[src/rtl/pc_sequencer.sv]
`default_nettype none
// ============================================================================
// Module  : pc_sequencer
// Purpose : Fetch/decode/execute control FSM driving PC, IR and ACC strobes,
//           with a saturating fetch watchdog and a retired-instruction count.
// Revision: 1.0  initial release
// ============================================================================
module pc_sequencer #(
    parameter int TIMEOUT = 15
) (
    input  logic       clk,
    input  logic       reset,
    input  logic       run,
    input  logic       mem_ack,
    input  logic [3:0] op,
    input  logic       zero,
    output logic       mem_req,
    output logic       LOAD_IR,
    output logic       INCR_PC,
    output logic       LOAD_PC,
    output logic       LOAD_ACC,
    output logic [2:0] alu_op,
    output logic       halted,
    output logic       fault,
    output logic [7:0] retired
);

    localparam int                c_wd_w    = $clog2(TIMEOUT + 1);
    localparam logic [c_wd_w-1:0] c_wd_last = c_wd_w'(TIMEOUT - 1);
    localparam logic [c_wd_w-1:0] c_wd_max  = c_wd_w'(TIMEOUT);

    typedef enum logic [2:0] {
        S_IDLE   = 3'd0,
        S_FETCH  = 3'd1,
        S_DECODE = 3'd2,
        S_EXEC   = 3'd3,
        S_HALT   = 3'd4
    } state_t;

    state_t              r_state;
    state_t              w_next;
    logic [3:0]          r_op;
    logic [c_wd_w-1:0]   r_wd;
    logic                r_fault;
    logic [7:0]          r_retired;
    logic                w_illegal;
    logic                w_timeout;
    logic                w_retire;

    assign w_illegal = (r_op >= 4'hB) && (r_op <= 4'hE);
    assign w_timeout = (r_state == S_FETCH) && !mem_ack && (r_wd == c_wd_last);
    assign w_retire  = (r_state == S_EXEC) && !w_illegal;

    always_ff @(posedge clk or posedge reset) begin
        if (reset) begin
            r_state   <= S_IDLE;
            r_op      <= 4'h0;
            r_wd      <= '0;
            r_fault   <= 1'b0;
            r_retired <= 8'h00;
        end else begin
            r_state <= w_next;
            if (r_state == S_DECODE) begin
                r_op <= op;
            end
            // Watchdog saturates at TIMEOUT so it can never wrap back to a safe value.
            if (r_state == S_FETCH) begin
                if (mem_ack) begin
                    r_wd <= '0;
                end else if (r_wd != c_wd_max) begin
                    r_wd <= r_wd + 1'b1;
                end
            end
            if (w_timeout || ((r_state == S_EXEC) && w_illegal)) begin
                r_fault <= 1'b1;
            end
            if (w_retire) begin
                r_retired <= r_retired + 8'd1;
            end
        end
    end

    always_comb begin
        w_next   = r_state;
        mem_req  = 1'b0;
        LOAD_IR  = 1'b0;
        INCR_PC  = 1'b0;
        LOAD_PC  = 1'b0;
        LOAD_ACC = 1'b0;
        alu_op   = 3'd0;
        halted   = 1'b0;
        case (r_state)
            S_IDLE: begin
                if (run) begin
                    w_next = S_FETCH;
                end
            end
            S_FETCH: begin
                mem_req = 1'b1;
                if (mem_ack) begin
                    LOAD_IR = 1'b1;
                    INCR_PC = 1'b1;
                    w_next  = S_DECODE;
                end else if (w_timeout) begin
                    w_next = S_HALT;
                end
            end
            S_DECODE: begin
                w_next = S_EXEC;
            end
            S_EXEC: begin
                case (r_op)
                    4'h1, 4'h2, 4'h3, 4'h4, 4'h5, 4'h6, 4'h7: begin
                        LOAD_ACC = 1'b1;
                        alu_op   = r_op[2:0];
                    end
                    4'h8:    LOAD_PC = 1'b1;
                    4'h9:    LOAD_PC = zero;
                    4'hA:    LOAD_PC = ~zero;
                    default: ;
                endcase
                if ((r_op == 4'hF) || w_illegal) begin
                    w_next = S_HALT;
                end else if (run) begin
                    w_next = S_FETCH;
                end else begin
                    w_next = S_IDLE;
                end
            end
            S_HALT: begin
                halted = 1'b1;
            end
            default: begin
                w_next = S_IDLE;
            end
        endcase
    end

    assign fault   = r_fault;
    assign retired = r_retired;

endmodule
`default_nettype wire

[config.mk]
export PLATFORM = asap7
export DESIGN_NAME = pc_sequencer
export DESIGN_NICKNAME = d
export VERILOG_FILES = /design/src/rtl/pc_sequencer.sv
export SDC_FILE = /design/constraint.sdc
export NUM_CORES = 1
export LEC_CHECK = 0
export ABC_CLOCK_PERIOD_IN_PS = 1010
export BUFFER_PORTS_ARGS = -buffer_cell BUFx2_ASAP7_75t_R
export CORE_MARGIN = 1
export CORE_UTILIZATION = 26
export CORNER = WC
export DETAILED_ROUTE_END_ITERATION = 8
export GPL_TIMING_DRIVEN = 0
export PLACE_DENSITY = 0.43
export RECOVER_POWER = 25
export SYNTH_ARGS = -nofsm -noshare
export SYNTH_HDL_FRONTEND = slang
export SYNTH_SLANG_ARGS = --single-unit
[constraint.sdc]
# times in ps, capacitances in fF
create_clock -name clk -period 1010 [get_ports clk]
set_input_delay 101 -clock clk [delete_from_list [all_inputs] [get_ports clk]]
set_output_delay 101 -clock clk [all_outputs]
set_load 0.5 [all_outputs]
# [Word level (Yosys, flattened, before mapping)]
# Cells that the tools add are included.
# W data, S select, Z words.
[op_classes] n_addsub=2 n_lt_le_gt_ge=2 eq_ne=19 mux=18 bitwise=2 reduce_logical=14
[op_table] cell="$eq A4 B4 Y1 const B" n=5
[op_table] cell="$mux W3" n=6
[op_table] cell="$eq A4 B3 Y1 const B" n=4
[op_table] cell="$pmux W3 S5" n=1
[op_table] cell="$add A8 B1 Y8 const B" n=1
[op_table] cell="$eq A4 B2 Y1 const B" n=2
[op_table] cell="$mux W1" n=8
[op_table] cell="$mux W4" n=2
[op_table] cell="$reduce_or A7 Y1" n=1
[op_table] cell="$eq A3 B2 Y1 const B" n=2
[op_table] cell="$logic_and A1 B1 Y1" n=5
[op_table] cell="$add A4 B1 Y4 const B" n=1
[op_table] cell="$eq A4 B1 Y1 const B" n=1
[op_table] cell="$ge A4 B4 Y1 const B" n=1
[op_table] cell="$le A4 B4 Y1 const B" n=1
[op_table] cell="$ne A4 B4 Y1 const B" n=1
[op_table] cell="$eq A3 B1 Y1 const B" n=1
[op_table] cell="$eq A3 B3 Y1 const B" n=1
[op_table] cell="$logic_not A3 Y1" n=1
[op_table] cell="$ne A3 B3 Y1 const B" n=1
[op_table] cell="$pmux W1 S3" n=1
[op_table] cell="$reduce_and A3 Y1" n=1
[op_table] cell="$logic_not A1 Y1" n=2
[op_table] cell="$logic_or A1 B1 Y1" n=2
[op_table] cell="4 further kinds" n=5
[totals] regBits=20 in_bits=9 out_inout_bits=18 wordCells=62

# [Logic depth before layout (Yosys ltp)]
# Gate-level depths: netlist (run 1).
[depth] ltp_word=6 depth_mapped=7 depth_no_buf=5

# [Least setup slack after synthesis (run 1)]
# No wires, ideal clock.
[synth_path] path_type="reg2out" start="register r_state[2]" end="output port LOAD_IR" arrival_ps=312.0 required_time_ps=909.0 slack_ps=597.0 path_stages_with_launch=7 n_path_buf=2 cell_sequence="DFFASRHQNx1 -> INVx1 -> OR3x1 -> BUFx3 -> INVx2 -> AND2x2 -> BUFx2"
[synth_between] elab_chain_len=2
[synth_rtl] element="start: declaration" line="40" text="state_t r_state;"
[synth_rtl] element="start signal: assignment" line="62" text="r_state <= w_next;"
[synth_rtl] element="$eq A3 B1 Y1"
[synth_rtl] element="$mux W1"
[synth_rtl] element="end: declaration" line="18" text="output logic LOAD_IR,"
# Every way passes these cells.

# [Worst setup path after layout (run 1)]
[layout_path] start="register r_state[2]" end="output port LOAD_IR"
[layout_between] elab_chain_len=2
[layout_rtl] element="$eq A3 B1 Y1" line="92" text="case (r_state)"
[layout_rtl] element="$mux W1" line="92"
# Every way passes these cells.

==> summary.md, run 1 <==
| Metric | Value |
|---|---|
| Largest family of logic cells by synthesized area | simple AND/OR/NAND/NOR gates |
| Yosys warns | 1 |
| Synthesis-to-finish area growth | 26.7% |
| Sequential share of power | 0.370 |
| Die Y-Extent | about 10 um |
| CP Launch Type | register |
| DP HPWL | 259 um |
| GRT overflow | 0 |
| Psw | between 30 and 40 uW |
| Maximum vdd drop | 0.618 mV |
| Worst EP arrival | 453 ps |
| FF+latch area | 7.58 um2 |
| GPL Wtd Cong | 0.521 |
| Share of layout cells above drive strength 1 | 0.360 |
| Worst setup EP type | output port |
| Final period util | 0.549 |
| Clk root buf | BUFx2 |
| Area share of the largest cell type after synthesis | 0.437 |
| Violation count after the first detailed-route iteration | 25 |
| Slew Limit Fails | 0 |
| Most frequent cell on the critical path | BUFx2 |
| DR WL/cell | 1.45 um |
| Most common cell in the netlist | INVx1 |
| Die width | 10.2 um |
| Clock power share | 0.107 |
| P_int | around 50 uW |
| Final WL | between 300 and 400 um |
| Critical path fanouts, max | 9 |
| Cts repair resizes | 0 |
| Post-synthesis adder-cell area fraction | 0 |
| Post-route DRC | 0 |
| Final Util | 0.347 |
| Clock Sinks | 20 |
| Drt first pass iters | 3 |
| Primary FF master, synth | DFFASRHQNx1 |
| Layout Cell Area excl Fill | between 20 and 25 um2 |
| Post-synthesis compound-gate area fraction | 0.166 |
| TNS Setup | 0 ps |
| Vias | 1,270 |
| Vias/cell | roughly 5.5 |
| Cell variety after synth | 27 |
| Crit path launch | r_state[2]$_DFFE_PP0P_ |
| Reg2reg end | retired[6]$_DFFE_PP0P_ |
| Avg Cell Area, Syn | 0.137 um2 |
| TritonCTS clock tree | built |
| Setup bufs post-CTS | 0 |
| Crit Path Class | register to output port |
| Layout fillers | 332 |
| Combinational group share of total power | 0.523 |
| Yosys top cell by area | DFFASRHQNx1 |
| Synth top area cells | DFFASRHQNx1 44%, OA21x2 5.9%, INVx1 5.3% |
| P_leak | 0.226 uW |
| Sequential share of the synthesized area | 0.437 |
| Antenna Nets Post-Route | 0 |
| Post-synth ARST share | 1.00 |
| Cts hold-fix bufs | 0 |
| Ports | 27 |
| H-tree levels | 1 |
| Status | finished, final reports clean |
| Reg2Reg Depth | 4 |
| Xor and xnor area share after synthesis | 0.0579 |
| Port Buffer Count | 25 |
| CP max stage cell | DFFASRHQNx1 |
| Die Area | 103 um2 |
| Final count of hold timing violations | 0 |
| Vias in the first global route | 1,230 |
| Area of the multi-input gates | 7.73 um2 |
| Hold Path Depth | 2 |
| Crit path time final | 554 ps |
| Synthesis-stage register bit count | 20 |
| Row cnt | 29 |
| Worst slew pin tran | roughly 270 ps |
| Stages on worst setup path | 7 |
| Worst path cell trace | INVx1, OR3x1, BUFx3, INVx2, AND2x2, BUFx2, BUFx2 |
| Max transition margin | 0.143 |
| Final WS setup | around 460 ps |
| Worst-Skew Late Latency | ~70 ps |
| Antenna Diode Count | 0 |
| Cts bufs inserted | 3 |
| Pre-CTS setup slack | 545 ps |
| Critical Path RT | 909 ps |
| Simple-gate area share of the yosys netlist | 0.221 |
| Worst Skew | just under 9 ps |
| Worst path bufs/invs | 5 |
| Sw frac | 0.396 |
| Number of max-cap violations | 0 |
| Pwr dens | 3780 nW/um2 |
| Fin nets | 185 |
| First-pass GRT wire length | 561 um |
| Initial Util | 0.274 |
| Overall Global Routing Usage | 0.0434 |
| Fmax | roughly 1800 MHz |
| Critical Path Sink | LOAD_IR |
| Commonest cells post-synth | 21 x INVx1, 20 x DFFASRHQNx1, 10 x OA21x2 |
| Cell Area, Placed | 21.7 um2 |
| RSZ-0062 raised after global routing | false |
| R2R setup slack | between 600 and 700 ps |
| Crit-path max cell delay | 124 ps |
| Largest buffer count on any clock path | 2 |
| Mapped Cells | approximately 130 |
| Largest net degree at the start of global routing | 21 |
| Post-Syn Area | around 17 um2 |
| Final setup violation count | 0 |
| Top delay family on crit path | buffers and inverters |
| Hold Crit Class | primary input to register |
| Core box area | 63.4 um2 |
| Clk slew on worst S/H paths | between 50 and 60 ps |
| Worst r2r src | retired[0]$_DFFE_PP0P_ |
## sequential cells by signal, indices dropped and copies added (netlist names)
register,count
retired,8
r_op,4
r_wd,4
r_state,3
fault,1
## worst min path at each step
| stage | from | end | slack [ps] |
|---|---|---|---|
| finish | op[1] | r_op[1]$_DFFE_PP0P_ | 55 |
| global route | op[3] | r_op[3]$_DFFE_PP0P_ | 50 |
| CTS | op[2] | r_op[2]$_DFFE_PP0P_ | 52 |
| detailed placement | fault$_DFFE_PP0P_ | fault$_DFFE_PP0P_ | 82 |
| global placement | fault$_DFFE_PP0P_ | fault$_DFFE_PP0P_ | 82 |
| floorplan | fault$_DFFE_PP0P_ | fault$_DFFE_PP0P_ | 77 |
## per-stage QoR
step | hold slack [ps] | cells | power (uW)
after CTS | 52.0 | 233 | 84.0
after floorplan | 77.5 | 146 | 67.4
after global routing | 50.1 | 233 | 87.3
after detailed placement | 82.1 | 229 | 75.1
final | 54.9 | 233 | 83.2
after global placement | 81.7 | 229 | 74.4
## kinds of logic (layout without fill, tap and decap cells)
kind of cell    count (synthesis)  after routing
flops                          20             20
buf+inv                        32             61
compound gates                 26             26
other cells                     1             20
xor+xnor                        6              6
simple gates                   42             42
## metal layers
metal / routed length [um] / track usage / up-vias
M4: 30 / 0.0185 / 21
M3: 148 / 0.0774 / 70
M2: 140 / 0.0966 / 693
M6: 0 / 0 / 0
M7: 0 / 0 / -
M5: 17 / 0.0218 / 0
M1: - / - / 486
## layout make-up
| cell class | instances | area share |
|---|---|---|
| timing repair buffer | 25 | 0.0828 |
| sequential | 20 | 0.345 |
| clock buffer | 3 | 0.00994 |
| tie | 20 | 0.0398 |
| inverter | 22 | 0.0444 |
| clock inverter | 1 | 0.00331 |
| buffer | 10 | 0.0471 |
| multi-input combinational | 74 | 0.351 |
| tap | 58 | 0.0769 |
## placed cells by master, fill, tap and decap left out, drive strengths merged
master,Yosys,final
BUF,10,38
INV,22,23
DFFASRHQN,20,20
TIEHI,1,20
OA21,10,10
OR3,9,9
NAND2,9,9
NOR2,8,8
OR4,6,6
XNOR2,6,6
OAI21,4,4
AO21,4,4
AND3,3,3
AND2,3,3
OR2,2,2
AOI21,2,2
OR5,2,2
OA211,2,2
OA33,1,1
AO33,1,1
AO32,1,1
AOI211,1,1
## power by group through the flow
stage / Sequential (uW) / Combinational, uW / Clock [uW]
2_1_floorplan: 30.2 / 37.1 / 0
3_3_place_gp: 31.1 / 43.3 / 0
3_5_place_dp: 31.4 / 43.7 / 0
4_1_cts: 30.8 / 43.9 / 9.28
5_1_grt: 31.4 / 46.1 / 9.73
6_report: 30.8 / 43.6 / 8.88
No activity file was read; power rests on OpenSTA's default activity.
==> inputs of run 2 (changes only) <==
Settings changed: ABC_CLOCK_PERIOD_IN_PS 1010 to 510.
Clock period 1010 ps to 510 ps, I/O delays scaled along.
==> run 2 against run 1 <==
  * Final area increased by 0.33%
  * Total power increased by 99%
  * Die area unchanged
  * First-iteration DRC count increased by 28%
  * Clock power increased by 98%
  * Critical path depth increased by 1
  * Worst hold slack got worse by 50 ps
  * Highest routed layer unchanged
==> summary.md, run 2 (synthesis results as in run 1) <==
| Metric | Value |
|---|---|
| Status | finished, final reports clean |
| Reg2reg end | retired[6]$_DFFE_PP0P_ |
| Pre-CTS setup slack | 95.2 ps (-450 ps) |
| Worst Skew | 8.82 ps (+0.0477 ps) |
| Hold Crit Class | primary input to register |
| Min-delay src | op[1] |
| Slew Limit Fails | 0 (unchanged) |
| Port Buffer Count | 25 (unchanged) |
| Maximum vdd drop | 1.23 mV (+98%) |
| Row cnt | 29 (unchanged) |
| Worst slew pin tran | 275 ps (+0.748 ps) |
| Die Y-Extent | 10.2 um (unchanged) |
| M3 Wirelength | 149 um (+0.68%) |
| H-tree levels | 1 (unchanged) |
| Overall Global Routing Usage | 0.0434 (unchanged) |
| Commonest non-fill, non-tap cells in the layout | 34 x BUFx2, 21 x INVx1, 20 x DFFASRHQNx1, 20 x TIEHIx1, 10 x OA21x2 |
| Final WL | 340 um (+0.89%) |
| Critical Path RT | 459 ps (-450 ps) |
| Hold Path Depth | 2 (unchanged) |
| R2R setup slack | 110 ps (-500 ps) |
| DP HPWL | 259 um (unchanged) |
| CP Launch Type | register |
| Wl on M2 | 143 um (+2.1%) |
| Die width | 10.2 um (unchanged) |
| Antenna Nets Post-Route | 0 (unchanged) |
| Cts bufs inserted | 3 (unchanged) |
| Clock Sinks | 20 (unchanged) |
| P_leak | 0.227 uW (+0.42%) |
| Die Area | 103 um2 (unchanged) |
| Layout fillers | 331 (-0.30%) |
| Worst r2r src | retired[0]$_DFFE_PP0P_ |
| Vias in the first global route | 1,230 (unchanged) |
| Commonest non-fill, non-tap cell in the layout | BUFx2 |
| Fmax | ~2000 MHz |
| Worst setup EP type | output port |
| Cts hold-fix bufs | 0 (unchanged) |
| TritonCTS clock tree | built |
| Worst EP arrival | 437 ps (-16 ps) |
| Final WS setup | 21.9 ps (-434 ps) |
| Crit Path Class | register to output port |
| Clk slew on worst S/H paths | 55 ps (about the same) |
| Crit path time final | 488 ps |
| TNS Setup | 0 ps (unchanged) |
| DR WL/cell | 1.45 um (+0.46%) |
| Max transition margin | 0.140 (-0.00234) |
| Post-route DRC | 0 (unchanged) |
| First-pass GRT wire length | 561 um (unchanged) |
| GPL Wtd Cong | 0.521 (unchanged) |
| Reg2Reg Depth | 4 (unchanged) |
| RSZ-0062 raised after global routing | false |
| GRT overflow | 0 (unchanged) |
| Critical path fanouts, max | 9 (unchanged) |
| Vias | 1,282 (+0.94%) |
| Fin nets | 186 (+0.54%) |
| Vias/cell | 5.48 (+0.51%) |
| Drt first pass iters | 3 (unchanged) |
| Core box area | 63.4 um2 (unchanged) |
| Violation count after the first detailed-route iteration | 32 (+28%) |
| Final count of hold timing violations | 0 (unchanged) |
| Final setup violation count | 0 (unchanged) |
| Largest buffer count on any clock path | 2 (unchanged) |
| Worst-Skew Late Latency | 72 ps (about the same) |
| Hold EP | r_op[1]$_DFFE_PP0P_ |
| Cts repair resizes | 0 (unchanged) |
| Largest net degree at the start of global routing | 21 (unchanged) |
| Antenna Diode Count | 0 (unchanged) |
| Final period util | 0.957 |
| Initial Util | 0.274 (unchanged) |
| Clk root buf | BUFx2 |
| Pwr dens | 7500 nW/um2 (+98%) |
| Ports | 27 (unchanged) |
| Share of layout cells above drive strength 1 | 0.364 (+0.00364) |
| Synthesis-to-finish area growth | 27.1% |
| M4 wire length | 29 um (-3.3%) |
| Largest register FFs | 8 (unchanged) |
| Number of max-cap violations | 0 (unchanged) |
run 2: cell count changes in the layout (fill, tap and decap cells not counted), sizes merged:
cell and delta:
BUF +1
run 2: power breakdown:
group / total [uW] / leakage (uW) / internal, uW / switching [uW]
registers: 60.4 / 0.0445 / 47.9 / 12.5
clock network: 17.6 / 0.00389 / 5.45 / 12.2
logic: 87.6 / 0.178 / 46.5 / 41.0
run 2: layer usage:
layer,global-route usage,vias to the layer above,part of all wire
M1,-,488,-
M2,0.0966,701,0.42
M3,0.0774,74,0.44
M4,0.0185,19,0.085
M5,0.0218,0,0.050
M6,0,0,0
M7,0,-,0
run 2: per-stage QoR:
step	power [uW]	instances	hold WS [ps]	util	cell area, um2
2_1_floorplan	133	146	65.8	-	18.2
3_3_place_gp	147	229	81.7	0.342	21.7
3_5_place_dp	149	229	82.1	0.342	21.7
4_1_cts	166	233	1.98	0.347	22.0
5_1_grt	174	234	0.133	0.348	22.1
6_report	166	234	4.80	0.348	22.1
run 2: final cells by class:
type | count | area, um2 | area share
clock inverter | 1 | 0.0729 | 0.00330
tie | 20 | 0.875 | 0.0396
buffer | 10 | 1.04 | 0.0469
sequential | 20 | 7.58 | 0.343
multi-input combinational | 74 | 7.73 | 0.350
timing repair buffer | 26 | 1.90 | 0.0859
tap | 58 | 1.69 | 0.0766
clock buffer | 3 | 0.219 | 0.00991
inverter | 22 | 0.977 | 0.0443
run 2: what timing repair did:
item / CTS / global route
endpoints found under the setup margin: 0 / 1
endpoints found under the hold margin: 0 / 0
setup buffers: 0 / 1
run 2: how the worst max path moves through the flow:
stage | depth (start not counted) | slack, ps | from | end
after detailed placement | 7 | 95 | r_state[2]$_DFFE_PP0P_ | LOAD_IR
final | 8 | 22 | r_state[1]$_DFFE_PP0P_ | LOAD_IR
after global placement | 7 | 99 | r_state[2]$_DFFE_PP0P_ | LOAD_IR
after global routing | 8 | 4 | r_state[1]$_DFFE_PP0P_ | LOAD_IR
after floorplan | 4 | 130 | retired[0]$_DFFE_PP0P_ | retired[6]$_DFFE_PP0P_
after CTS | 7 | 4 | r_state[2]$_DFFE_PP0P_ | LOAD_IR
run 2: worst max-delay path, cell delays in order (launching register included):
cell and delay (ps):
DFFASRHQNx1 90, BUFx2 46, INVx1 22, OR3x1 46, BUFx3 41, INVx2 27, AND2x2 41, BUFx2 28
BUFx2 24
==> inputs of run 3 (changes only) <==
Settings changed: ABC_AREA set to 1, CTS_CLUSTER_SIZE set to 8.
==> run 3 against run 2 <==
  * Synthesized cell count rose by 12%
  * Wire length increased by 0.88%
  * Area after synthesis rose by 8.1%
  * Worst setup slack improved by 37 ps
  * Via count is 1.6% higher
  * Sequential power is 17% higher
  * Sequential share of layout area is 2.7 points lower
  * Clock skew decreased by 2.4 ps
  * Cell count up 9.8%
  * Clock power rose by 23%
==> summary.md, run 3 <==
| Metric | Value |
|---|---|
| Commonest cells post-synth | 20 x DFFASRHQNx1, 20 x INVx1, 12 x NOR2x1 |
| Commonest non-fill, non-tap cell in the layout | BUFx2 |
| Cell variety after synth | 28 (+3.7%) |
| TritonCTS clock tree | built |
| Area of the multi-input gates | 9.11 um2 (+18%) |
| Largest net degree at the start of global routing | 21 (unchanged) |
| Wl on M2 | 160 um (+12%) |
| Clk slew on worst S/H paths | 58 ps (+2 ps) |
| Hold Crit Class | primary input to register |
| Die Y-Extent | 10.5 um (+3.2%) |
| DR WL/cell | 1.33 um (-8.1%) |
| Avg Cell Area, Syn | 0.132 um2 (-3.4%) |
| Antenna Nets Post-Route | 0 (unchanged) |
| Synthesis-to-finish area growth | 27.8% |
| Row cnt | 31 (+6.9%) |
| Vias in the first global route | 1,216 (-1.1%) |
| Synth top area cells | DFFASRHQNx1 40%, NOR2x1 5.6%, OAI21x1 5.0% |
| Die width | 10.5 um (+3.2%) |
| Clk root buf | BUFx2 |
| Largest buffer count on any clock path | 2 (unchanged) |
| FF+latch area | 7.58 um2 (unchanged) |
| Primary FF master, synth | DFFASRHQNx1 |
| Slew Limit Fails | 0 (unchanged) |
| Cts repair resizes | 0 (unchanged) |
| Cts bufs inserted | 3 (unchanged) |
| Critical Path RT | 459 ps (about the same) |
| GPL Wtd Cong | 0.517 (-0.79%) |
| Maximum vdd drop | 1.30 mV (+5.9%) |
| CP Launch Type | register |
| Setup bufs post-CTS | 0 (unchanged) |
| Final period util | 0.884 (-0.0733) |
| Vias | 1,303 (+1.6%) |
| Yosys top cell by area | DFFASRHQNx1 |
| Fin nets | 205 (+10%) |
| Core box area | 70.5 um2 (+11%) |
| Port Buffer Count | 26 (+4.0%) |
| Synthesis-stage register bit count | 20 (unchanged) |
| TNS Setup | 0 ps (unchanged) |
| Pwr Total | 188 uW (+14%) |
| Drt first pass iters | 2 (-1) |
| Worst setup EP type | output port |
| Critical path fanouts, max | 7 (-2) |
| H-tree levels | 1 (unchanged) |
| Ports | 27 (unchanged) |
| First-pass GRT wire length | 563 um (+0.36%) |
| Fmax | 2220 MHz (+8.3%) |
| Clock Sinks | 20 (unchanged) |
| Final count of hold timing violations | 0 (unchanged) |
| Initial Util | 0.266 (-0.00767) |
| Pwr dens | 7840 nW/um2 (+4.5%) |
| M4 wire length | 24 um (-17%) |
| Post-route DRC | 0 (unchanged) |
| Final setup violation count | 0 (unchanged) |
| Worst path cell trace | INVx1, OA211x2, OA211x2, BUFx2, BUFx2 |
| Final WL | 343 um (+0.88%) |
| Worst-Skew Late Latency | 70 ps (-2 ps) |
| Antenna Diode Count | 0 (unchanged) |
| Layout Cell Area excl Fill | 24.0 um2 (+8.7%) |
| Crit path time final | 451 ps (-37.4 ps) |
| RSZ-0062 raised after global routing | false |
| Number of max-cap violations | 0 (unchanged) |
| Status | finished, final reports clean |
| Max transition margin | 0.115 (-0.0259) |
| Share of layout cells above drive strength 1 | 0.364 (+0.000466) |
| Sequential share of the synthesized area | 0.404 (-0.0326) |
| P_leak | 0.249 uW (+9.7%) |
| GRT overflow | 0 (unchanged) |
| Final Util | 0.340 (-0.00789) |
| Cell Area, Placed | 23.3 um2 (+7.3%) |
| Worst Skew | 6.40 ps (-2.42 ps) |
| Final Hold Slack | 9.59 ps (+4.79 ps) |
| Yosys warns | 1 (unchanged) |
| CP max stage cell | DFFASRHQNx1 |
| Commonest non-fill, non-tap cells in the layout | 37 x BUFx2, 20 x INVx1, 20 x DFFASRHQNx1, 20 x TIEHIx1, 12 x NOR2x1 |
| Area share of the largest cell type after synthesis | 0.404 (-0.0326) |
| Worst EP arrival | 400 ps (-37 ps) |
| Vias/cell | 5.07 (-7.5%) |
| Die Area | 110 um2 (+6.5%) |
| DP HPWL | 274 um (+6.1%) |
| Layout fillers | 348 (+5.1%) |
| Worst slew pin tran | 283 ps (+8.28 ps) |
| Crit Path Class | register to output port |
| Violation count after the first detailed-route iteration | 25 (-22%) |
| M3 Wirelength | 150 um (+0.67%) |
| Overall Global Routing Usage | 0.0392 (-0.00421) |
| Post-Syn Area | 18.8 um2 (+8.1%) |
| Largest register FFs | 8 (unchanged) |
| Mapped Cells | 142 (+12%) |
| Post-synth ARST share | 1.00 (unchanged) |
| Crit-path max cell delay | 130 ps (+41 ps) |
-- run 3: cell types whose count changed after synthesis, moves of 5 or more --
cell,delta
AND2x2,+5
AOI21x1,+5
INVx2,+5
OA21x2,-9
AO21x1,+5
OR3x1,-8
AND3x1,+6
-- run 3: what timing repair did --
item                                    in CTS  in global routing
hold buffers                                 3                  1
endpoints found under the setup margin       0                  0
endpoints found under the hold margin        3                  1
-- run 3: final timing paths --
| kind | from | endpoint | slack, ps | depth (start not counted) |
|---|---|---|---|---|
| max | r_op[3]$_DFFE_PP0P_ | LOAD_PC | 59 | 5 |
| min | mem_ack | r_state[1]$_DFFE_PP0P_ | 10 | 2 |
| max reg2reg | r_state[0]$_DFFE_PP0P_ | retired[1]$_DFFE_PP0P_ | 127 | 7 |
| min reg2reg | r_wd[1]$_DFFE_PP0P_ | r_wd[1]$_DFFE_PP0P_ | 89 | 1 |
| max in group asynchronous | reset | r_op[1]$_DFFE_PP0P_ | 408 | 2 |
| min in group asynchronous | reset | retired[6]$_DFFE_PP0P_ | 43 | 2 |
-- run 3: layout make-up --
type,instances,share of cell area
tap,62,0.0754
tie,20,0.0365
multi-input combinational,86,0.380
timing repair buffer,30,0.0912
inverter,29,0.0602
clock buffer,4,0.0164
sequential,20,0.316
buffer,6,0.0243
-- run 3: layer usage --
metal	track usage	vias up	part of all wire
M1	-	531	-
M2	0.0934	722	0.47
M3	0.0699	41	0.44
M4	0.0169	9	0.070
M5	0.0122	0	0.023
M6	0	0	0
M7	0	-	0
-- run 3: kinds of logic (layout without fill, tap and decap cells) --
kind of cell / Yosys count / in the layout / share of synthesized area
simple gates: 52 / 52 / 0.280
buf+inv: 35 / 69 / 0.108
compound gates: 31 / 31 / 0.180
flops: 20 / 20 / 0.404
xor+xnor: 3 / 3 / 0.0256
other cells: 1 / 20 / 0.00233
-- run 3: power breakdown --
group          switching [uW]  leakage (uW)  internal (uW)  total (uW)
clock                    11.8       0.00613           9.90        21.7
combinational            48.6         0.199           47.2        95.9
sequential               17.6        0.0435           52.8        70.4
-- run 3: stage by stage --
step | std cells | worst slack (ps)
6_report | 257 | 59.3
5_1_grt | 257 | 42.1
4_1_cts | 256 | 55.5
3_5_place_dp | 249 | 128
3_3_place_gp | 249 | 129
2_1_floorplan | 161 | 161
-- run 3: worst max-delay path, delay by kind of cell (launching register included) --
kind	cells	cell delay (ps)
AOI/OAI and AO/OA	2	112
DFF	1	130
buffers and inverters	3	87
